`src/rtl/game_logic.sv`:
```
// Snake game core: snake body, food and length on a cell grid, one-cell
// moves on each step strobe, collision/eat detection and per-pixel colouring.
module game_logic #(
    parameter int CELL     = 20,
    parameter int GRID_W   = 40,
    parameter int GRID_H   = 30,
    parameter int MAX_LEN  = 16,
    parameter int INIT_LEN = 3
) (
    input  logic        clk,
    input  logic        rst,
    input  logic        pix_en,
    input  logic        mover,
    input  logic [10:0] PixelX,
    input  logic [10:0] PixelY,
    input  logic [2:0]  accion,
    output logic [2:0]  RObtenido,
    output logic [2:0]  GObtenido,
    output logic [1:0]  BObtenido,
    output logic        reset
);

    typedef enum logic [2:0] {
        DIR_HOLD  = 3'd0,
        DIR_UP    = 3'd1,
        DIR_DOWN  = 3'd2,
        DIR_LEFT  = 3'd3,
        DIR_RIGHT = 3'd4
    } dir_e;

    localparam logic [5:0]  X_MAX    = 6'(GRID_W - 1);
    localparam logic [5:0]  X_SPAN   = 6'(GRID_W);
    localparam logic [5:0]  START_X  = 6'(GRID_W / 2);
    localparam logic [5:0]  FOOD_X0  = 6'(GRID_W * 3 / 4);
    localparam logic [4:0]  Y_MAX    = 5'(GRID_H - 1);
    localparam logic [4:0]  Y_SPAN   = 5'(GRID_H);
    localparam logic [4:0]  START_Y  = 5'(GRID_H / 2);
    localparam logic [4:0]  LEN_INIT = 5'(INIT_LEN);
    localparam logic [4:0]  LEN_MAX  = 5'(MAX_LEN);
    localparam logic [10:0] PIX_W    = 11'(GRID_W * CELL);
    localparam logic [10:0] PIX_H    = 11'(GRID_H * CELL);
    // Fixed-point reciprocal of CELL (Q16, rounded up); exact for pixels inside the grid.
    localparam int unsigned RECIP    = (65536 + CELL - 1) / CELL;

    logic [5:0]  seg_x [MAX_LEN];
    logic [4:0]  seg_y [MAX_LEN];
    logic [4:0]  len;
    logic [5:0]  food_x;
    logic [4:0]  food_y;
    logic [15:0] lfsr;

    logic [5:0]  nx, new_fx, cell_x;
    logic [4:0]  ny, new_fy, cell_y;
    logic        dir_ok, wall, hit, eat, step, game_over;
    logic        in_grid, is_head, is_body, is_food;
    logic [2:0]  r_n, g_n;
    logic [1:0]  b_n;

    // Next head position, wall/self collision and eat detection for a step.
    always_comb begin
        nx     = seg_x[0];
        ny     = seg_y[0];
        wall   = 1'b0;
        dir_ok = 1'b1;
        case (accion)
            DIR_UP:    if (seg_y[0] == '0)   wall = 1'b1; else ny = seg_y[0] - 5'd1;
            DIR_DOWN:  if (seg_y[0] == Y_MAX) wall = 1'b1; else ny = seg_y[0] + 5'd1;
            DIR_LEFT:  if (seg_x[0] == '0)   wall = 1'b1; else nx = seg_x[0] - 6'd1;
            DIR_RIGHT: if (seg_x[0] == X_MAX) wall = 1'b1; else nx = seg_x[0] + 6'd1;
            default:   dir_ok = 1'b0;
        endcase
        step = mover && !reset && dir_ok;
        eat  = (nx == food_x) && (ny == food_y);
        hit  = 1'b0;
        // The tail cell only counts when eating, since otherwise it moves away this step.
        for (int unsigned i = 1; i < MAX_LEN; i++) begin
            if (i < 32'(len) && (eat || i != 32'(len) - 1) &&
                seg_x[i] == nx && seg_y[i] == ny)
                hit = 1'b1;
        end
        game_over = step && (wall || hit);
        new_fx = (lfsr[5:0]  >= X_SPAN) ? lfsr[5:0]  - X_SPAN : lfsr[5:0];
        new_fy = (lfsr[12:8] >= Y_SPAN) ? lfsr[12:8] - Y_SPAN : lfsr[12:8];
    end

    // Free-running pseudo-random source; only rst re-seeds it.
    always_ff @(posedge clk or posedge rst) begin
        if (rst)
            lfsr <= 16'hACE1;
        else
            lfsr <= {lfsr[14:0], lfsr[15] ^ lfsr[13] ^ lfsr[12] ^ lfsr[10]};
    end

    // Game state: initialise on rst or game-over, otherwise advance on a step.
    always_ff @(posedge clk or posedge rst) begin
        if (rst) begin
            reset  <= 1'b0;
            len    <= LEN_INIT;
            food_x <= FOOD_X0;
            food_y <= START_Y;
            for (int unsigned i = 0; i < MAX_LEN; i++) begin
                seg_x[i] <= START_X - 6'(i);
                seg_y[i] <= START_Y;
            end
        end else begin
            reset <= game_over;
            if (game_over) begin
                len    <= LEN_INIT;
                food_x <= FOOD_X0;
                food_y <= START_Y;
                for (int unsigned i = 0; i < MAX_LEN; i++) begin
                    seg_x[i] <= START_X - 6'(i);
                    seg_y[i] <= START_Y;
                end
            end else if (step) begin
                for (int unsigned i = 1; i < MAX_LEN; i++) begin
                    seg_x[i] <= seg_x[i-1];
                    seg_y[i] <= seg_y[i-1];
                end
                seg_x[0] <= nx;
                seg_y[0] <= ny;
                if (eat) begin
                    if (len != LEN_MAX)
                        len <= len + 5'd1;
                    food_x <= new_fx;
                    food_y <= new_fy;
                end
            end
        end
    end

    // Pixel classification: cell lookup and colour priority head > body > food > background.
    always_comb begin
        cell_x  = 6'((28'(PixelX) * 28'(RECIP)) >> 16);
        cell_y  = 5'((28'(PixelY) * 28'(RECIP)) >> 16);
        in_grid = (PixelX < PIX_W) && (PixelY < PIX_H);
        is_head = (cell_x == seg_x[0]) && (cell_y == seg_y[0]);
        is_food = (cell_x == food_x) && (cell_y == food_y);
        is_body = 1'b0;
        for (int unsigned i = 1; i < MAX_LEN; i++) begin
            if (i < 32'(len) && cell_x == seg_x[i] && cell_y == seg_y[i])
                is_body = 1'b1;
        end
        r_n = '0;
        g_n = '0;
        b_n = '0;
        if (in_grid) begin
            if (is_head)      g_n = 3'd7;
            else if (is_body) g_n = 3'd4;
            else if (is_food) r_n = 3'd7;
            else              b_n = 2'd1;
        end
    end

    // Registered colour outputs, advanced at pixel rate.
    always_ff @(posedge clk or posedge rst) begin
        if (rst) begin
            RObtenido <= '0;
            GObtenido <= '0;
            BObtenido <= '0;
        end else if (game_over) begin
            RObtenido <= '0;
            GObtenido <= '0;
            BObtenido <= '0;
        end else if (pix_en) begin
            RObtenido <= r_n;
            GObtenido <= g_n;
            BObtenido <= b_n;
        end
    end

endmodule

```
`config.mk`:
```
export PLATFORM = asap7
export DESIGN_NAME = game_logic
export DESIGN_NICKNAME = d
export VERILOG_FILES = /design/src/rtl/game_logic.sv
export SDC_FILE = /design/constraint.sdc
export NUM_CORES = 1
export LEC_CHECK = 0
export BUFFER_PORTS_ARGS = -buffer_cell BUFx3_ASAP7_75t_R
export CORE_ASPECT_RATIO = 0.6
export CORE_MARGIN = 1.5
export CORE_UTILIZATION = 40
export CORNER = TC
export CTS_CLUSTER_SIZE = 24
export DETAILED_ROUTE_END_ITERATION = 6
export SLEW_MARGIN = 20
export SYNTH_ARGS = -nofsm -noshare
export SYNTH_HDL_FRONTEND = slang
export SYNTH_SLANG_ARGS = --single-unit
```
`constraint.sdc`:
```
# times in ps, capacitances in fF
create_clock -name clk -period 950 [get_ports clk]
set_input_delay 47.5 -clock clk [delete_from_list [all_inputs] [get_ports clk]]
set_output_delay 47.5 -clock clk [all_outputs]
set_load 2 [all_outputs]
```
`asap7_excerpts/config.mk`:
```
# Some lines of asap7/config.mk
# The design's config.mk overrides what is set with ?=.
export DONT_USE_CELLS          = *x1p*_ASAP7* *xp*_ASAP7*
export DONT_USE_CELLS          += SDF* ICG*
export IO_PLACER_H             ?= M4
export IO_PLACER_V             ?= M5
export PLACE_DENSITY ?= 0.60
export MIN_ROUTING_LAYER       ?= M2
export MIN_CLK_ROUTING_LAYER   ?= M4
export MAX_ROUTING_LAYER       ?= M7
```
`asap7_excerpts/tech.lef`:
```
# Some lines of asap7/lef/asap7_tech_1x_201209.lef
LAYER M1
  TYPE ROUTING ;
  DIRECTION VERTICAL ;
  PITCH 0.036 ;
  WIDTH 0.018 ;
END M1
LAYER M2
  TYPE ROUTING ;
  DIRECTION HORIZONTAL ;
  WIDTH 0.018 ;
  PITCH 0.045 0.036 ;
END M2
LAYER M3
  TYPE ROUTING ;
  DIRECTION VERTICAL ;
  PITCH 0.036 ;
  WIDTH 0.018 ;
END M3
LAYER M4
  TYPE ROUTING ;
  DIRECTION HORIZONTAL ;
  PITCH 0.048 ;
  WIDTH 0.024 ;
END M4
LAYER M5
  TYPE ROUTING ;
  DIRECTION VERTICAL ;
  PITCH 0.048 ;
  WIDTH 0.024 ;
END M5
LAYER M6
  TYPE ROUTING ;
  DIRECTION HORIZONTAL ;
  PITCH 0.064 ;
  WIDTH 0.032 ;
END M6
LAYER M7
  TYPE ROUTING ;
  DIRECTION VERTICAL ;
  PITCH 0.064 ;
  WIDTH 0.032 ;
  TYPE ROUTING ;
  DIRECTION VERTICAL ;
END M7
# Some lines of asap7/lef/asap7sc7p5t_28_R_1x_220121a.lef
SITE asap7sc7p5t
  CLASS CORE ;
  SIZE 0.054 BY 0.270 ;
END asap7sc7p5t
```
`asap7_excerpts/setRC.tcl`:
```
# Some lines of asap7/setRC.tcl
# Resistance in kohm and capacitance in fF, per um of wire. Final timing uses extracted values instead.
set_layer_rc -layer M2 -resistance 4.62311E-02 -capacitance 1.84542E-01
set_layer_rc -layer M3 -resistance 3.63251E-02 -capacitance 1.53955E-01
set_layer_rc -layer M4 -resistance 2.03083E-02 -capacitance 1.89434E-01
set_layer_rc -layer M5 -resistance 1.93005E-02 -capacitance 1.71593E-01
set_layer_rc -layer M6 -resistance 1.18619E-02 -capacitance 1.76146E-01
set_layer_rc -layer M7 -resistance 1.25311E-02 -capacitance 1.47030E-01
set_wire_rc -signal -resistance 3.23151E-02 -capacitance 1.73323E-01
set_wire_rc -clock -resistance 5.13971E-02 -capacitance 1.44549E-01
```
`asap7_excerpts/cells.lib`:
```
/* Parts of the Liberty data used for synthesis and timing (excerpt, values as in the source). It
   holds, for a selection of cell families, the type with the most total area after synthesis of run
   1. Some cells of the worst setup path after synthesis of run 1 are included. Some of that path's
   arcs have their delay table, with only the index points near the path's slews and loads. Where
   several tables fit an arc's edges, the slowest sets its delay; tables that set no delay on this
   path are left out. Units and nominal conditions, the same in each file, are given once.
   Everything else is left out. */
/* asap7/lib/NLDM/asap7sc7p5t_AO_RVT_TT_nldm_211120.lib.gz */
library (asap7sc7p5t_AO_RVT_TT_nldm_211120) {
  delay_model : table_lookup;
  capacitive_load_unit (1,ff);
  leakage_power_unit : "1pW";
  time_unit : "1ps";
  voltage_unit : "1V";
  nom_temperature : 25;
  nom_voltage : 0.7;
  operating_conditions (PVT_0P7V_25C) {
    process : 1;
    temperature : 25;
    voltage : 0.7;
  }
  lu_table_template (delay_template_7x7_x1) {
    variable_1 : input_net_transition;
    variable_2 : total_output_net_capacitance;
  }
  cell (AO21x1_ASAP7_75t_R) {
    area : 0.08748;
    leakage_power () {
      value : 121.333;
    }
    pin (Y) {
      direction : output;
      function : "(A1 * A2) + (B)";
    }
    pin (A1) {
      direction : input;
      capacitance : 0.556025;
      rise_capacitance : 0.556025;
      fall_capacitance : 0.547479;
    }
    pin (A2) {
      direction : input;
      capacitance : 0.57002;
      rise_capacitance : 0.57002;
      fall_capacitance : 0.56961;
    }
    pin (B) {
      direction : input;
      capacitance : 0.570737;
      rise_capacitance : 0.56451;
      fall_capacitance : 0.570737;
    }
  }
  cell (AO32x1_ASAP7_75t_R) {
    area : 0.11664;
    pin (Y) {
      direction : output;
      function : "(A1 * A2 * A3) + (B1 * B2)";
      timing () {
        related_pin : "A1";
        timing_sense : positive_unate;
        timing_type : combinational;
        when : "(A2 * A3 * B1 * !B2)";
        cell_fall (delay_template_7x7_x1) {
          index_1 ("5, 10, 20, 40");
          index_2 ("0.72, 1.44");
          values ( \
            "26.703, 30.087", \
            "27.9323, 31.2992", \
            "30.3594, 33.7406", \
            "35.1016, 38.5225" \
          );
        }
      }
    }
    pin (A1) {
      direction : input;
      capacitance : 0.502399;
      rise_capacitance : 0.498511;
      fall_capacitance : 0.502399;
    }
    pin (A2) {
      direction : input;
      capacitance : 0.416872;
      rise_capacitance : 0.416872;
      fall_capacitance : 0.413182;
    }
    pin (A3) {
      direction : input;
      capacitance : 0.465327;
      rise_capacitance : 0.465327;
      fall_capacitance : 0.461051;
    }
    pin (B1) {
      direction : input;
      capacitance : 0.443051;
      rise_capacitance : 0.443051;
      fall_capacitance : 0.443037;
    }
    pin (B2) {
      direction : input;
      capacitance : 0.401133;
      rise_capacitance : 0.401133;
      fall_capacitance : 0.395474;
    }
  }
}
/* asap7/lib/NLDM/asap7sc7p5t_INVBUF_RVT_TT_nldm_220122.lib.gz */
library (asap7sc7p5t_INVBUF_RVT_TT_nldm_211120) {
  lu_table_template (delay_template_7x7_x1) {
    variable_1 : input_net_transition;
    variable_2 : total_output_net_capacitance;
  }
  cell (BUFx3_ASAP7_75t_R) {
    area : 0.08748;
    pin (Y) {
      direction : output;
      function : "A";
      timing () {
        related_pin : "A";
        timing_sense : positive_unate;
        timing_type : combinational;
        cell_rise (delay_template_7x7_x1) {
          index_1 ("5, 10");
          index_2 ("2.88, 5.76");
          values ( \
            "17.743, 21.9643", \
            "19.5031, 23.7218" \
          );
        }
      }
    }
    pin (A) {
      direction : input;
      capacitance : 0.62959;
      rise_capacitance : 0.62959;
      fall_capacitance : 0.629566;
    }
  }
}
/* asap7/lib/NLDM/asap7sc7p5t_SEQ_RVT_TT_nldm_220123.lib */
library (asap7sc7p5t_SEQ_RVT_TT_nldm_220123) {
  cell (DFFASRHQNx1_ASAP7_75t_R) {
    area : 0.37908;
    leakage_power () {
      value : 288.555;
    }
    pin (QN) {
      direction : output;
      function : "IQN";
    }
    pin (CLK) {
      direction : input;
      capacitance : 0.462899;
      rise_capacitance : 0.462899;
      fall_capacitance : 0.461096;
    }
    pin (D) {
      direction : input;
      capacitance : 0.561679;
      rise_capacitance : 0.561679;
      fall_capacitance : 0.558755;
    }
    pin (RESETN) {
      direction : input;
      capacitance : 0.73979;
      rise_capacitance : 0.73979;
      fall_capacitance : 0.737324;
    }
    pin (SETN) {
      direction : input;
      capacitance : 1.07945;
      rise_capacitance : 1.07724;
      fall_capacitance : 1.07945;
    }
    ff (IQN,IQNN) {
      clear : "!SETN";
      clocked_on : "CLK";
      next_state : "!D";
      preset : "!RESETN";
    }
  }
}
/* asap7/lib/NLDM/asap7sc7p5t_SIMPLE_RVT_TT_nldm_211120.lib.gz */
library (asap7sc7p5t_SIMPLE_RVT_TT_nldm_211120) {
  lu_table_template (delay_template_7x7_x1) {
    variable_1 : input_net_transition;
    variable_2 : total_output_net_capacitance;
  }
  cell (AND2x4_ASAP7_75t_R) {
    area : 0.1458;
    pin (Y) {
      direction : output;
      function : "(A * B)";
      timing () {
        related_pin : "B";
        timing_sense : positive_unate;
        timing_type : combinational;
        cell_fall (delay_template_7x7_x1) {
          index_1 ("10, 20");
          index_2 ("2.88, 5.76, 11.52");
          values ( \
            "19.9531, 23.0185, 28.2811", \
            "23.5853, 26.6441, 31.7598" \
          );
        }
      }
    }
    pin (A) {
      direction : input;
      capacitance : 1.02282;
      rise_capacitance : 1.02282;
      fall_capacitance : 1.00014;
    }
    pin (B) {
      direction : input;
      capacitance : 0.986417;
      rise_capacitance : 0.98545;
      fall_capacitance : 0.986417;
    }
  }
  cell (AND3x1_ASAP7_75t_R) {
    area : 0.08748;
    leakage_power () {
      value : 100.76;
    }
    pin (Y) {
      direction : output;
      function : "(A * B * C)";
    }
    pin (A) {
      direction : input;
      capacitance : 0.589755;
      rise_capacitance : 0.589102;
      fall_capacitance : 0.589755;
    }
    pin (B) {
      direction : input;
      capacitance : 0.553015;
      rise_capacitance : 0.553015;
      fall_capacitance : 0.541101;
    }
    pin (C) {
      direction : input;
      capacitance : 0.55229;
      rise_capacitance : 0.55229;
      fall_capacitance : 0.539277;
    }
  }
  cell (FAx1_ASAP7_75t_R) {
    area : 0.20412;
    pin (CON) {
      direction : output;
      function : "(!A * !B) + (!A * !CI) + (!B * !CI)";
    }
    pin (SN) {
      direction : output;
      function : "(A * B * !CI) + (A * !B * CI) + (!A * B * CI) + (!A * !B * !CI)";
      timing () {
        related_pin : "B";
        timing_sense : non_unate;
        timing_type : combinational;
        cell_fall (delay_template_7x7_x1) {
          index_1 ("40, 80");
          index_2 ("1.44, 2.88");
          values ( \
            "61.1132, 88.0844", \
            "73.4846, 101.631" \
          );
        }
      }
    }
    pin (A) {
      direction : input;
      capacitance : 1.82696;
      rise_capacitance : 1.82329;
      fall_capacitance : 1.82696;
    }
    pin (B) {
      direction : input;
      capacitance : 1.99671;
      rise_capacitance : 1.99586;
      fall_capacitance : 1.99671;
    }
    pin (CI) {
      direction : input;
      capacitance : 1.49446;
      rise_capacitance : 1.4923;
      fall_capacitance : 1.49446;
    }
  }
  cell (XNOR2x2_ASAP7_75t_R) {
    area : 0.16038;
    leakage_power () {
      value : 236.537;
    }
    pin (Y) {
      direction : output;
      function : "(A * B) + (!A * !B)";
      timing () {
        related_pin : "B";
        timing_sense : negative_unate;
        timing_type : combinational;
        when : "!A";
        cell_fall (delay_template_7x7_x1) {
          index_1 ("5, 10, 20, 40, 80");
          index_2 ("1.44, 2.88");
          values ( \
            "34.1295, 37.7838", \
            "35.6131, 39.2336", \
            "38.2382, 41.883", \
            "42.1618, 45.8018", \
            "47.7911, 51.4048" \
          );
        }
      }
    }
    pin (A) {
      direction : input;
      capacitance : 0.972655;
      rise_capacitance : 0.968393;
      fall_capacitance : 0.972655;
    }
    pin (B) {
      direction : input;
      capacitance : 0.940348;
      rise_capacitance : 0.940348;
      fall_capacitance : 0.83577;
    }
  }
}
```
# The excerpt's cells in the synthesized netlist of run 1
# lib_cell count total_area_um2
set synth_cell_usage {}
lappend synth_cell_usage {DFFASRHQNx1 213 80.744}
lappend synth_cell_usage {XNOR2x2 337 54.048}
lappend synth_cell_usage {AND3x1 223 19.508}
lappend synth_cell_usage {AO21x1 154 13.472}
lappend synth_cell_usage {FAx1 39 7.961}
lappend synth_cell_usage {BUFx3 14 1.225}
lappend synth_cell_usage {AO32x1 10 1.166}
lappend synth_cell_usage {AND2x4 1 0.146}
lappend synth_cell_usage {{types not in the excerpt (39)} 1179 115.415}
lappend synth_cell_usage {total 2170 293.685}

# Cell delays on the worst setup path before layout of run 1
# Ideal clock, no wire load.
dict set report synth_path_start {
  path_kind {in2reg}
  input_arrival_ps 47.5
}
# lib_cell arc edge_in_out input_transition_ps fanout load_cap_fF arc_delay_ps out_arrival_ps
set synth_arcs {}
lappend synth_arcs {BUFx3 {A to Y} {rise to rise} 0.0 7 5.19 19.4 66.9}
lappend synth_arcs {BUFx2 {A to Y} {rise to rise} 19.4 10 7.61 35.0 101.9}
lappend synth_arcs {AND2x2 {B to Y} {rise to rise} 36.9 3 1.50 28.6 130.5}
lappend synth_arcs {OR2x2 {A to Y} {rise to rise} 12.8 1 0.53 19.3 149.8}
lappend synth_arcs {BUFx2 {A to Y} {rise to rise} 7.4 2 2.94 21.4 171.2}
lappend synth_arcs {XNOR2x2 {B to Y} {rise to fall} 16.9 1 1.49 37.6 208.8}
lappend synth_arcs {FAx1 {CI to SN} {fall to fall} 12.4 1 2.00 63.1 271.8}
lappend synth_arcs {FAx1 {B to CON} {fall to rise} 48.1 1 2.00 44.3 316.1}
lappend synth_arcs {FAx1 {B to SN} {rise to fall} 59.2 5 2.55 88.3 404.4}
lappend synth_arcs {AO21x1 {B to Y} {fall to fall} 62.9 1 0.53 31.6 436.0}
lappend synth_arcs {AND2x2 {B to Y} {fall to fall} 10.2 3 1.56 21.0 457.0}
lappend synth_arcs {AO221x1 {C to Y} {fall to fall} 10.6 1 0.57 30.0 487.0}
lappend synth_arcs {AO21x1 {B to Y} {fall to fall} 12.0 1 0.40 21.2 508.2}
lappend synth_arcs {OA211x2 {C to Y} {fall to fall} 7.8 1 0.51 35.3 543.5}
lappend synth_arcs {OR5x1 {E to Y} {fall to fall} 12.4 2 1.64 52.5 596.0}
lappend synth_arcs {NAND3x1 {C to Y} {fall to rise} 23.0 4 2.53 28.3 624.3}
lappend synth_arcs {XNOR2x2 {B to Y} {rise to rise} 36.3 8 7.12 45.0 669.3}
lappend synth_arcs {BUFx2 {A to Y} {rise to rise} 36.7 10 9.05 42.8 712.1}
lappend synth_arcs {XNOR2x2 {B to Y} {rise to fall} 43.4 1 0.55 40.4 752.4}
lappend synth_arcs {OR4x1 {B to Y} {fall to fall} 9.5 1 0.52 34.1 786.5}
lappend synth_arcs {OA33x2 {A1 to Y} {fall to fall} 12.6 1 0.39 39.5 826.0}
lappend synth_arcs {OA211x2 {B to Y} {fall to fall} 13.1 1 0.55 35.4 861.4}
lappend synth_arcs {AND4x2 {D to Y} {fall to fall} 12.5 3 2.07 22.5 883.9}
lappend synth_arcs {AO32x1 {A1 to Y} {fall to fall} 11.3 1 0.99 29.5 913.4}
lappend synth_arcs {AND2x4 {B to Y} {fall to fall} 13.7 1 0.56 18.8 932.2}
dict set report synth_path_end {
  t_arrival_ps 932.2
  required_time_ps 942.3
  slack_ps 10.1
}

==> metrics.cfg, run 1 <==
[timing]
largest_clock_skew_in_the_final_design_ps = 9.53
setup-violations-final = 0
final.setup.tns_ps = 0
hold_viol_final = 0
max_slew_margin = -0.0799
final_min_period_over_clock_period = 0.929
timing_worst_slew_pin_value_ps = 346
maxSlewViolCount = 21
worst_slack_ps = 67.2
rsz_0062_raised_after_global_routing = false
min_clock_period_post_route_ps = 883
maxClockFrequency_ghz = 1.13

[layout]
antenna_cells_inserted = 0
area_delta_synth_final_pct = 6.74
final_layout_size_suffix_gt1_frac = 0.330
layout.nets = 2418
finalNonFillerCells = 2550
fillCellCount = 3530

[placed_design]
place_worst_setup_slack_ps = 3.94
dpl_wire_length_mm = 6.04
buffer_ports.inserted = 36
place_congestion = 0.647
dp.cells = 2520

[floorplanning]
design.core.area_sq_um = 726
initial_utilization = 0.404
floorplan.rows = 77
pin_count = 38
die_area_sq_um = 911
die_x_um = 38.0
chipHeight_um = 24.0

[route]
route.detailed.wl_per_inst_um = 3.18
route.m3.wl_mm = 3.33
post-route-drc-count = 0
wirelength_mm = 8.12
vias = 22300
detailroute.wirelength.m4_mm = 1.21
detail-route-antenna-nets = 0
dr.first_iter.drc_count = 701
drt-vias-per-instance = 8.75
drt-pass1-iter-count = 4
m2Wirelength_mm = 3.48

[cts]
tritoncts.num_buffers = 14
cts.root.buffer_cell = BUFx8
cts_tree = built
htree_levels = 1
cts.sink_count = 213
ctsResizeCount = 0
clock_latency_ps = 89
clkSlewWorstSetupHoldPaths_ps = 21
clock_tree.buffer_depth = 3

[setup_path]
path_max_fanout = 86
critical_path_class = register to register
endpoint = seg_x[44]$_DFFE_PP1P_
worst-r2r-cell-count = 17
crit_arrival_ps = 939
cp-startpoint = seg_y[75]$_DFFE_PP1P_
critPathLaunchType = register
critical_path.reg2reg.startpoint = seg_y[75]$_DFFE_PP1P_
r2r_setup_slk_ps = 67
capturing_element_type_of_the_critical_path = register
required_ps = 1006
timing.rr.end = seg_x[44]$_DFFE_PP1P_

[flow_run]
max_cap_viol_count = 0

[grt]
first_pass_grt_wire_length_mm = 11.7
gr-total-overflow = 0
first_global_vias = 18700
grt_util_all_layers = 0.103
maximum_number_of_pins_on_one_net_before_global_route_repair = 117

[power]
vdd_ir_drop_max_v = 0.00253
power_density_nw_per_um2 = 7370
power.leakage_nw = 234

[logic_synthesis]
ys.warnings.count = 1
mappedNetlistArea_sq_um = 294
synth_area_per_cell_sq_um = 0.135
ys_ff_latch = 213
netlist_instances = 2170
synth_seq_area_share = 0.275
synthDistinctLibCells = 47

[status]
outcome = finished, violations left
failing_checks = slew limit

[min_path]
worstHoldPathType = input port to async pin

-- critical path, cell delays in order, from the launching register on --
cell and delay [ps]:
DFFASRHQNx1 100, INVx1 46, OR3x1 41, OR2x2 26, OA211x2 32, AOI21x1 60
BUFx3 49, XOR2x2 27, AND5x1 43, AND4x1 32, AND4x1 48, OAI21x1 16
OA211x2 38, AND5x1 26, AND4x1 66, BUFx24 60, AND3x1 47, AOI21x1 14
-- worst min-delay path by stage --
stage	slack (ps)	to	startpoint
after global routing	5	GObtenido[2]$_DFFE_PP0P_	pix_en
after global placement	47	lfsr[15]$_DFF_PP1_	lfsr[14]$_DFF_PP0_
final	6	seg_x[35]$_DFFE_PP0P_	rst
after floorplan	47	lfsr[15]$_DFF_PP1_	lfsr[14]$_DFF_PP0_
after CTS	1	seg_x[29]$_DFFE_PP0P_	rst
after detailed placement	47	lfsr[15]$_DFF_PP1_	lfsr[14]$_DFF_PP0_
-- layout make-up --
cell class / count / area [sq um] / area share
Clock buffer: 19 / 5.06 / 0.0161
Clock inverter: 4 / 0.642 / 0.00205
Inverter: 202 / 8.98 / 0.0286
Multi-Input combinational cell: 1597 / 192 / 0.612
Sequential cell: 213 / 80.7 / 0.258
Tap cell: 193 / 5.63 / 0.0180
Tie cell: 214 / 9.36 / 0.0299
Timing Repair Buffer: 108 / 11.1 / 0.0354
-- cell usage after synthesis, drive strengths merged --
cell type  count  area [sq um]
OA31           4         0.875
FA            39          7.96
OA21          50          5.10
AO21         154          13.5
NOR2          53          4.64
XNOR2        339          54.4
TIELO          1        0.0437
AND2          72          6.36
OA22           3         0.437
XOR2          86          13.8
OR3           61          5.34
OR5           34          3.97
DFFASRHQN    213          80.7
AOI22         18          2.62
MAJ            9          1.18
OA33           5         0.729
NAND3          3         0.481
AND3         223          19.5
AO222          3         0.525
INV          202          8.88
AO32          10          1.17
NOR3           6         0.962
AO221         14          2.04
AOI221         6          1.22
OAI21         24          2.80
OR2           30          2.62
OR4           71          7.26
BUF          156          12.0
OA211         35          4.08
AO22          13          1.71
OA222          2         0.350
AND4          24          2.46
NAND2         58          5.07
TIEHI          1        0.0437
OAI22          6         0.875
AOI21        114          13.3
AO211          5          1.17
AND5           9          1.05
AOI211        14          2.45
-- power breakdown --
| part | internal [mW] | switching (mW) |
|---|---|---|
| registers | 0.362 | 0.160 |
| logic | 0.880 | 0.689 |
| clock network | 0.115 | 0.105 |
-- per-stage QoR --
step           power, mW   util  instance area (sq um)  hold WS, ps
3_5_place_dp        2.06  0.422                    307         46.9
5_1_grt             2.37  0.432                    313         5.22
2_1_floorplan       1.83      -                    303         46.6
4_1_cts             2.29  0.430                    313         1.00
3_3_place_gp        2.06  0.422                    307         46.8
6_report            2.31  0.432                    313         6.29
-- flip-flops by register name, summed over array words and instances (netlist names) --
| register | count |
|---|---|
| BObtenido | 1 |
| food_y | 5 |
| GObtenido | 2 |
| RObtenido | 1 |
| seg_x | 96 |
| reset | 1 |
| seg_y | 80 |
| lfsr | 16 |
| len | 5 |
| food_x | 6 |
-- layout by cell type, fill, tap and decap left out, types with 18 or more instances in the layout --
cell,instances
AND2x2,71
OAI21x1,24
DFFASRHQNx1,213
OR4x1,70
AO21x1,154
OR2x2,30
OA21x2,50
XOR2x2,86
OR3x1,61
NAND2x1,58
TIEHIx1,213
AOI21x1,114
OR5x1,34
AND3x1,223
NOR2x1,53
INVx1,198
AND4x1,23
BUFx3,86
OA211x2,35
XNOR2x2,337
FAx1,39
AOI22x1,18
-- cell families (layout without fill, tap and decap cells) --
kind of cell    after synthesis  in the layout  synth area share
buf+inv                     358            333            0.0711
compound gates              480            480             0.187
fa+ha+maj                    48             48            0.0311
other cells                   2            214          0.000298
simple gates                644            644             0.203
xor+xnor                    425            425             0.232
flops                       213            213             0.275
-- routing by layer --
metal / global-route usage / vias up / share of wire
M5: 0.00815 / 14 / 0.011
M7: 0 / - / 0
M2: 0.289 / 12800 / 0.43
M3: 0.169 / 1838 / 0.41
M1: - / 7509 / -
M4: 0.0427 / 117 / 0.15
M6: 0 / 0 / 0.00074
-- what timing repair did --
action	4_1_cts	5_1_grt
endpoints found under the hold margin	36	2
setup buffers	0	0
hold buffers	2	1
No activity file was read; power rests on OpenSTA's default activity.
==> inputs of run 2 (changes only) <==
--- a/config.mk
+++ b/config.mk
@@ -5,6 +5,7 @@
 export SDC_FILE = /design/constraint.sdc
 export NUM_CORES = 1
 export LEC_CHECK = 0
+export ABC_AREA = 1
 export BUFFER_PORTS_ARGS = -buffer_cell BUFx3_ASAP7_75t_R
 export CORE_ASPECT_RATIO = 0.6
 export CORE_MARGIN = 1.5
==> run 2 against run 1 <==
  * The run now ends clean
  * Hold slack better by 8.7 ps
  * Routed wire length up 31%
  * Clock power is 8% lower
  * Critical path type unchanged
  * Highest routed layer unchanged
==> metrics.cfg, run 2 <==
[status]
outcome = completed

[cts]
cts_tree = built
ctsResizeCount = 0  ; unchanged
clock_tree.buffer_depth = 3  ; unchanged
clkSlewWorstSetupHoldPaths_ps = 22  ; about the same
htree_levels = 1  ; unchanged
tritoncts.num_buffers = 13  ; -1
cts.root.buffer_cell = BUFx8
clock_latency_ps = 91  ; +2 ps
cts.sink_count = 213  ; unchanged

[grt]
grt_util_all_layers = 0.119  ; +0.0159
first_global_vias = 22100  ; +18%
first_pass_grt_wire_length_mm = 14.8  ; +27%
gr-total-overflow = 0  ; unchanged
maximum_number_of_pins_on_one_net_before_global_route_repair = 118  ; +0.85%

[power]
power_density_nw_per_um2 = 8060  ; +9.3%
seq_power_share = 0.191  ; -0.035
power.switching_mw = 1.57  ; +64%
internal_power_mw = 1.32  ; -2.9%
vdd_ir_drop_max_v = 0.00279  ; +10%
power.leakage_nw = 252  ; +7.6%
p_total_mw = 2.88  ; +25%
comb_power_share = 0.739  ; +0.060
switching_share = 0.543  ; +0.130
power.share.clock = 0.070  ; -0.025

[layout]
finish.utilization = 0.425  ; -0.00681
most_frequent_standard_cell_in_the_layout_excluding_fill_and_tap_cells = INVx1
finalInstanceArea_sq_um = 358  ; +14%
most-common-layout-cells = INVx1 (340), NAND2x1 (299), NOR2x1 (287)
largest_register_ffs = 96  ; unchanged
antenna_cells_inserted = 0  ; unchanged
layout.nets = 2990  ; +24%
largest-register = seg_x
largestRegisters = seg_x (96), seg_y (80), lfsr (16)
seqCellArea_sq_um = 80.7  ; unchanged
fillCellCount = 4216  ; +19%
area_delta_synth_final_pct = 5.30
multi_input_area_sq_um = 232  ; +21%
final_layout_size_suffix_gt1_frac = 0.206  ; -0.124

[min_path]
worstHoldPathType = input port to register

[setup_path]
capturing_element_type_of_the_critical_path = register
critPathLaunchType = register
required_ps = 1018  ; +11 ps
critical_path_class = register to register
crit_arrival_ps = 952  ; +13 ps
path_max_fanout = 64  ; -26%

[timing]
largest_clock_skew_in_the_final_design_ps = 11.0  ; +1.42 ps
max_slew_margin = 0.187  ; +0.267
hold_viol_final = 0  ; unchanged
maxClockFrequency_ghz = 1.13  ; -0.19%
maxSlewViolCount = 0  ; -100%
setup-violations-final = 0  ; unchanged
rsz_0062_raised_after_global_routing = false
timing_worst_slew_pin_value_ps = 260  ; -85.3 ps
finalHoldWorstSlack_ps = 14.9  ; +8.65 ps
min_clock_period_post_route_ps = 885  ; +1.69 ps
final_min_period_over_clock_period = 0.931  ; +0.00178
final.setup.tns_ps = 0  ; unchanged

[logic_synthesis]
synthDistinctLibCells = 48  ; +2.1%
synth.most_common_cell = INVx1
area_share_of_the_largest_cell_type_after_synthesis = 0.238  ; -0.0373
ys.warnings.count = 1  ; unchanged
synth_common_cells = INVx1 (342), NAND2x1 (299), NOR2x1 (287), OAI21x1 (249), XOR2x2 (223)
synth_ff_type = DFFASRHQNx1
post-synth-top-area-cell = DFFASRHQNx1
post_synth_main_area_contributors = DFFASRHQNx1 (24%), XOR2x2 (11%), OAI21x1 (8.5%), NAND2x1 (7.7%), NOR2x1 (7.4%)
mappedNetlistArea_sq_um = 340  ; +16%
synthArstFlopShare = 1.00  ; unchanged
netlist_instances = 2754  ; +27%
synth_seq_area_share = 0.238  ; -0.0373
synth_area_per_cell_sq_um = 0.123  ; -8.8%
ys_ff_latch = 213  ; unchanged

[route]
dr.first_iter.drc_count = 521  ; -26%
detail-route-antenna-nets = 0  ; unchanged
route.detailed.wl_per_inst_um = 3.38  ; +6.4%
m2Wirelength_mm = 4.28  ; +23%
detailroute.wirelength.m4_mm = 2.30  ; +90%
post-route-drc-count = 0  ; unchanged
vias = 26700  ; +20%
route.m3.wl_mm = 3.92  ; +18%
wirelength_mm = 10.6  ; +31%
drt-vias-per-instance = 8.51  ; -2.8%
routed.top_layer = M6
drt-pass1-iter-count = 6  ; +2

[floorplanning]
design.core.area_sq_um = 842  ; +16%
die_area_sq_um = 1040  ; +14%
pin_count = 38  ; unchanged
chipHeight_um = 25.6  ; +6.6%
initial_utilization = 0.403  ; -0.000952
floorplan.rows = 83  ; +7.8%
die_x_um = 40.6  ; +7.0%

[placed_design]
place_congestion = 0.663  ; +2.5%
dpl_wire_length_mm = 8.31  ; +38%
post_dp_cell_area_sq_um = 351  ; +14%
buffer_ports.inserted = 36  ; unchanged

[flow_run]
max_cap_viol_count = 0  ; unchanged

==> run 2: cell count changes in the layout (fill, tap and decap cells not counted), sizes merged, moves of 69 or more <==
cell	delta
INV	+150
NOR2	+242
XOR2	+142
OA21	+77
NAND2	+256
AND3	-182
NAND3	+69
OAI21	+225
XNOR2	-300
==> run 2: cell families (layout without fill, tap and decap cells) <==
family	Yosys count	after routing	share of synthesized area
buf+inv	497	458	0.0799
flops	213	213	0.238
simple gates	940	940	0.270
fa+ha+maj	47	47	0.0265
xor+xnor	267	267	0.126
other cells	2	214	0.000257
compound gates	788	788	0.260
==> run 2: metrics by stage <==
stage / instances / setup WS, ps
after floorplan: 2966 / 110
after CTS: 3128 / 95.9
after global placement: 3106 / 27.9
after global routing: 3135 / 62.2
final: 3135 / 65.5
after detailed placement: 3106 / 14.5
==> run 2: critical path, cell delays in order (launching register included) <==
cell and delay (ps):
DFFASRHQNx1 103, NOR2x1 46, NAND2x1 29, INVx1 24, AND4x1 27, NAND2x1 23, NAND3x1 16, NOR2x1 71
INVx1 74, AO22x1 56, NOR2x1 16, NAND2x1 11, NOR2x1 18, NAND2x1 21, AOI21x1 20, NOR3x1 20
NAND3x1 29, BUFx10 40, BUFx3 77, OA21x2 45, AO21x1 17
==> run 2: path summary, 6_finish.rpt <==
path                                            end             startpoint  depth (start not counted)  slack (ps)
min reg2reg                       lfsr[8]$_DFF_PP0_      lfsr[7]$_DFF_PP1_                          1          41
min                        BObtenido[0]$_DFFE_PP0P_                 pix_en                          4          15
max in group asynchronous     seg_x[21]$_DFFE_PP1P_                    rst                          8         667
max                           seg_x[39]$_DFFE_PP1P_  seg_x[90]$_DFFE_PP0P_                         20          65
max reg2reg                   seg_x[39]$_DFFE_PP1P_  seg_x[90]$_DFFE_PP0P_                         20          65
min in group asynchronous         lfsr[9]$_DFF_PP0_                    rst                          5          16
==> run 2: layer usage <==
layer | global-route usage | vias up
M1 | - | 8998
M2 | 0.311 | 15100
M3 | 0.177 | 2452
M4 | 0.0963 | 140
M5 | 0.00679 | 14
M6 | 0 | 0
M7 | 0 | -
==> run 2: power by group through the flow <==
| stage | combinational (mW) | sequential, mW | clock (mW) |
|---|---|---|---|
| final | 2.13 | 0.550 | 0.203 |
| after global routing | 2.19 | 0.554 | 0.212 |
| after CTS | 2.09 | 0.543 | 0.203 |
| after detailed placement | 2.08 | 0.548 | 0 |
| after global placement | 2.07 | 0.547 | 0 |
| after floorplan | 1.83 | 0.484 | 0 |
==> run 2: cell type report <==
cell class | count | share of cell area
multi-input combinational | 2042 | 0.648
tap | 208 | 0.0170
sequential | 213 | 0.226
tie | 214 | 0.0262
timing repair buffer | 86 | 0.0261
clock buffer | 17 | 0.0123
inverter | 352 | 0.0441
clock inverter | 3 | 0.000856
==> run 2: timing repair <==
| action | CTS | global route |
|---|---|---|
| endpoints found under the setup margin | 0 | 0 |
| setup buffers | 0 | 0 |
| hold buffers | 2 | 1 |
| hold endpoints to repair | 26 | 3 |
==> inputs of run 3 (changes only) <==
--- a/config.mk
+++ b/config.mk
@@ -7,12 +7,15 @@
 export LEC_CHECK = 0
 export ABC_AREA = 1
 export BUFFER_PORTS_ARGS = -buffer_cell BUFx3_ASAP7_75t_R
+export CELL_PAD_IN_SITES_DETAIL_PLACEMENT = 2
+export CELL_PAD_IN_SITES_GLOBAL_PLACEMENT = 2
 export CORE_ASPECT_RATIO = 0.6
 export CORE_MARGIN = 1.5
-export CORE_UTILIZATION = 40
+export CORE_UTILIZATION = 39
 export CORNER = TC
 export CTS_CLUSTER_SIZE = 24
 export DETAILED_ROUTE_END_ITERATION = 6
+export PLACE_DENSITY_LB_ADDON = 0.1
 export SLEW_MARGIN = 20
 export SYNTH_ARGS = -nofsm -noshare
 export SYNTH_HDL_FRONTEND = slang
==> run 3 against run 2 <==
  * Flip-flop and latch count did not move
  * Sequential share of layout area is 0.099 points lower
  * Combinational power grew 3%
  * Clock skew is 2.4 ps higher
  * Setup slack better by 11 ps
  * Count of clock-buffer cells in the layout rose by 4
  * Critical path type is now input port to register
  * First-iteration DRC count decreased by 5.4%
  * Sequential power hardly changed
  * Utilization down 0.86 points
==> metrics.cfg, run 3 (synthesis gave the netlist of run 2 again) <==
[status]
outcome = completed

[setup_path]
slowest_stage = FAx1
critical_path.reg2reg.startpoint = seg_x[91]$_DFFE_PP0P_
crit_top_cell = NOR2x1
capturing_element_type_of_the_critical_path = register
crit_arrival_ps = 942  ; -10 ps
cp-startpoint = PixelX[7]
critical_path.max_stage_delay_ps = 108  ; +5 ps
critical_path_class = input port to register
r2r_setup_slk_ps = 105  ; +40 ps
endpoint = BObtenido[0]$_DFFE_PP0P_
worst-r2r-cell-count = 20  ; unchanged
required_ps = 1019  ; about the same
critPathLaunchType = input port
path_max_fanout = 14  ; -78%
timing.rr.end = seg_x[24]$_DFFE_PP1P_

[floorplanning]
chipHeight_um = 25.9  ; +1.1%
initial_utilization = 0.393  ; -0.00989
design.core.area_sq_um = 863  ; +2.5%
die_area_sq_um = 1060  ; +2.3%
pin_count = 38  ; unchanged
floorplan.rows = 84  ; +1.2%
die_x_um = 41.1  ; +1.2%

[power]
power.share.clock = 0.074  ; +0.004
vdd_ir_drop_max_v = 0.00381  ; +37%
seq_power_share = 0.185  ; -0.006
power_density_nw_per_um2 = 8240  ; +2.2%
power.switching_mw = 1.62  ; +3.5%
internal_power_mw = 1.34  ; +1.7%
switching_share = 0.548  ; +0.00435
comb_power_share = 0.741  ; +0.002
power.leakage_nw = 254  ; +0.79%
p_total_mw = 2.96  ; +2.7%

[layout]
final_layout_size_suffix_gt1_frac = 0.211  ; +0.00512
layout.nets = 3006  ; +0.54%
multi_input_area_sq_um = 232  ; unchanged
most_frequent_standard_cell_in_the_layout_excluding_fill_and_tap_cells = INVx1
finalNonFillerCells = 3157  ; +0.70%
antenna_cells_inserted = 0  ; unchanged
finalInstanceArea_sq_um = 359  ; +0.44%
seqCellArea_sq_um = 80.7  ; unchanged
largest_register_ffs = 96  ; unchanged
area_delta_synth_final_pct = 5.77
fillCellCount = 5431  ; +29%
largest-register = seg_x
largestRegisters = seg_x (96), seg_y (80), lfsr (16)
most-common-layout-cells = INVx1 (340), NAND2x1 (299), NOR2x1 (287)

[timing]
final_min_period_over_clock_period = 0.919  ; -0.0118
maxClockFrequency_ghz = 1.15  ; +1.3%
timing_worst_slew_pin_value_ps = 237  ; -23.5 ps
min_clock_period_post_route_ps = 873  ; -11.2 ps
largest_clock_skew_in_the_final_design_ps = 13.3  ; +2.39 ps
max_slew_margin = 0.260  ; +0.0735
hold_viol_final = 0  ; unchanged
maxSlewViolCount = 0  ; unchanged
setup-violations-final = 0  ; unchanged
rsz_0062_raised_after_global_routing = false

[cts]
cts.root.buffer_cell = BUFx8
number_of_buffers_inserted_by_hold_repair_at_cts = 2  ; unchanged
clkSlewWorstSetupHoldPaths_ps = 20  ; -3 ps
cts.sink_count = 213  ; unchanged
cts_tree = built
clock_tree.buffer_depth = 3  ; unchanged
htree_levels = 1  ; unchanged
clock_latency_ps = 92  ; about the same
ctsResizeCount = 0  ; unchanged
tritoncts.num_buffers = 14  ; +1
cts_setup_buffers = 0  ; unchanged

[placed_design]
dp.cells = 3128  ; +0.71%
place_congestion = 0.641  ; -3.4%
post_dp_cell_area_sq_um = 353  ; +0.51%
dpl_wire_length_mm = 9.63  ; +16%
buffer_ports.inserted = 36  ; unchanged

[grt]
first_global_vias = 23300  ; +5.4%
maximum_number_of_pins_on_one_net_before_global_route_repair = 96  ; -19%
grt_util_all_layers = 0.133  ; +0.0138
first_pass_grt_wire_length_mm = 16.7  ; +13%
gr-total-overflow = 0  ; unchanged

[route]
drt-vias-per-instance = 8.61  ; +1.2%
vias = 27200  ; +1.9%
detail-route-antenna-nets = 0  ; unchanged
route.detailed.wl_per_inst_um = 3.84  ; +13%
drt-pass1-iter-count = 4  ; -2
route.m3.wl_mm = 4.54  ; +16%
dr.first_iter.drc_count = 493  ; -5.4%
post-route-drc-count = 0  ; unchanged
wirelength_mm = 12.1  ; +14%
m2Wirelength_mm = 5.62  ; +32%
detailroute.wirelength.m4_mm = 1.82  ; -21%

[flow_run]
max_cap_viol_count = 0  ; unchanged

[min_path]
hold_depth = 3  ; -1
worstHoldPathType = input port to register

-- run 3: cell count changes in the layout (fill, tap and decap cells not counted), moves of 3 or more --
cell	change
BUFx2	+3
BUFx6f	+3
BUFx10	-4
BUFx3	+16
-- run 3: cell type report --
class | count | share of cell area
clock buffer | 21 | 0.0140
multi-input combinational | 2042 | 0.645
tap | 211 | 0.0171
tie | 214 | 0.0260
clock inverter | 3 | 0.000893
inverter | 352 | 0.0439
timing repair buffer | 101 | 0.0284
sequential | 213 | 0.225
-- run 3: power groups by stage --
stage	Sequential (mW)	Combinational (mW)	Clock [mW]
3_3_place_gp	0.544	2.14	0
4_1_cts	0.541	2.16	0.220
6_report	0.547	2.19	0.218
5_1_grt	0.552	2.26	0.228
3_5_place_dp	0.546	2.16	0
2_1_floorplan	0.484	1.83	0
-- run 3: worst max-delay path: cells and delay by family --
kind	cells	cell delay (ps)
fa+ha+maj	2	160
compound gates	3	47
xor+xnor	2	71
simple gates	17	494
buf+inv	5	98
-- run 3: worst min-delay path by stage --
stage,from,end
floorplan,lfsr[14]$_DFF_PP0_,lfsr[15]$_DFF_PP1_
global placement,lfsr[7]$_DFF_PP1_,lfsr[8]$_DFF_PP0_
detailed placement,lfsr[6]$_DFF_PP1_,lfsr[7]$_DFF_PP1_
CTS,pix_en,GObtenido[1]$_DFFE_PP0P_
global route,pix_en,GObtenido[1]$_DFFE_PP0P_
finish,pix_en,GObtenido[1]$_DFFE_PP0P_
-- run 3: metal layers --
layer  up-vias  share of wire  global-route usage
M1        9026              -                   -
M2       16200           0.46               0.377
M3        1819           0.37               0.202
M4         116           0.15              0.0672
M5           4          0.012             0.00991
M6           0              0                   0
M7           -              0                   0
-- run 3: per-stage QoR --
step                       util  worst slack, ps  setup TNS, ps  hold WS, ps
final                     0.416             76.7              0         8.86
after global routing      0.416             52.7              0         4.50
after CTS                 0.415             90.0              0         4.06
after detailed placement  0.409            -7.33          -13.7         47.3
after global placement    0.409             2.60              0         47.0
after floorplan               -              110              0         46.6
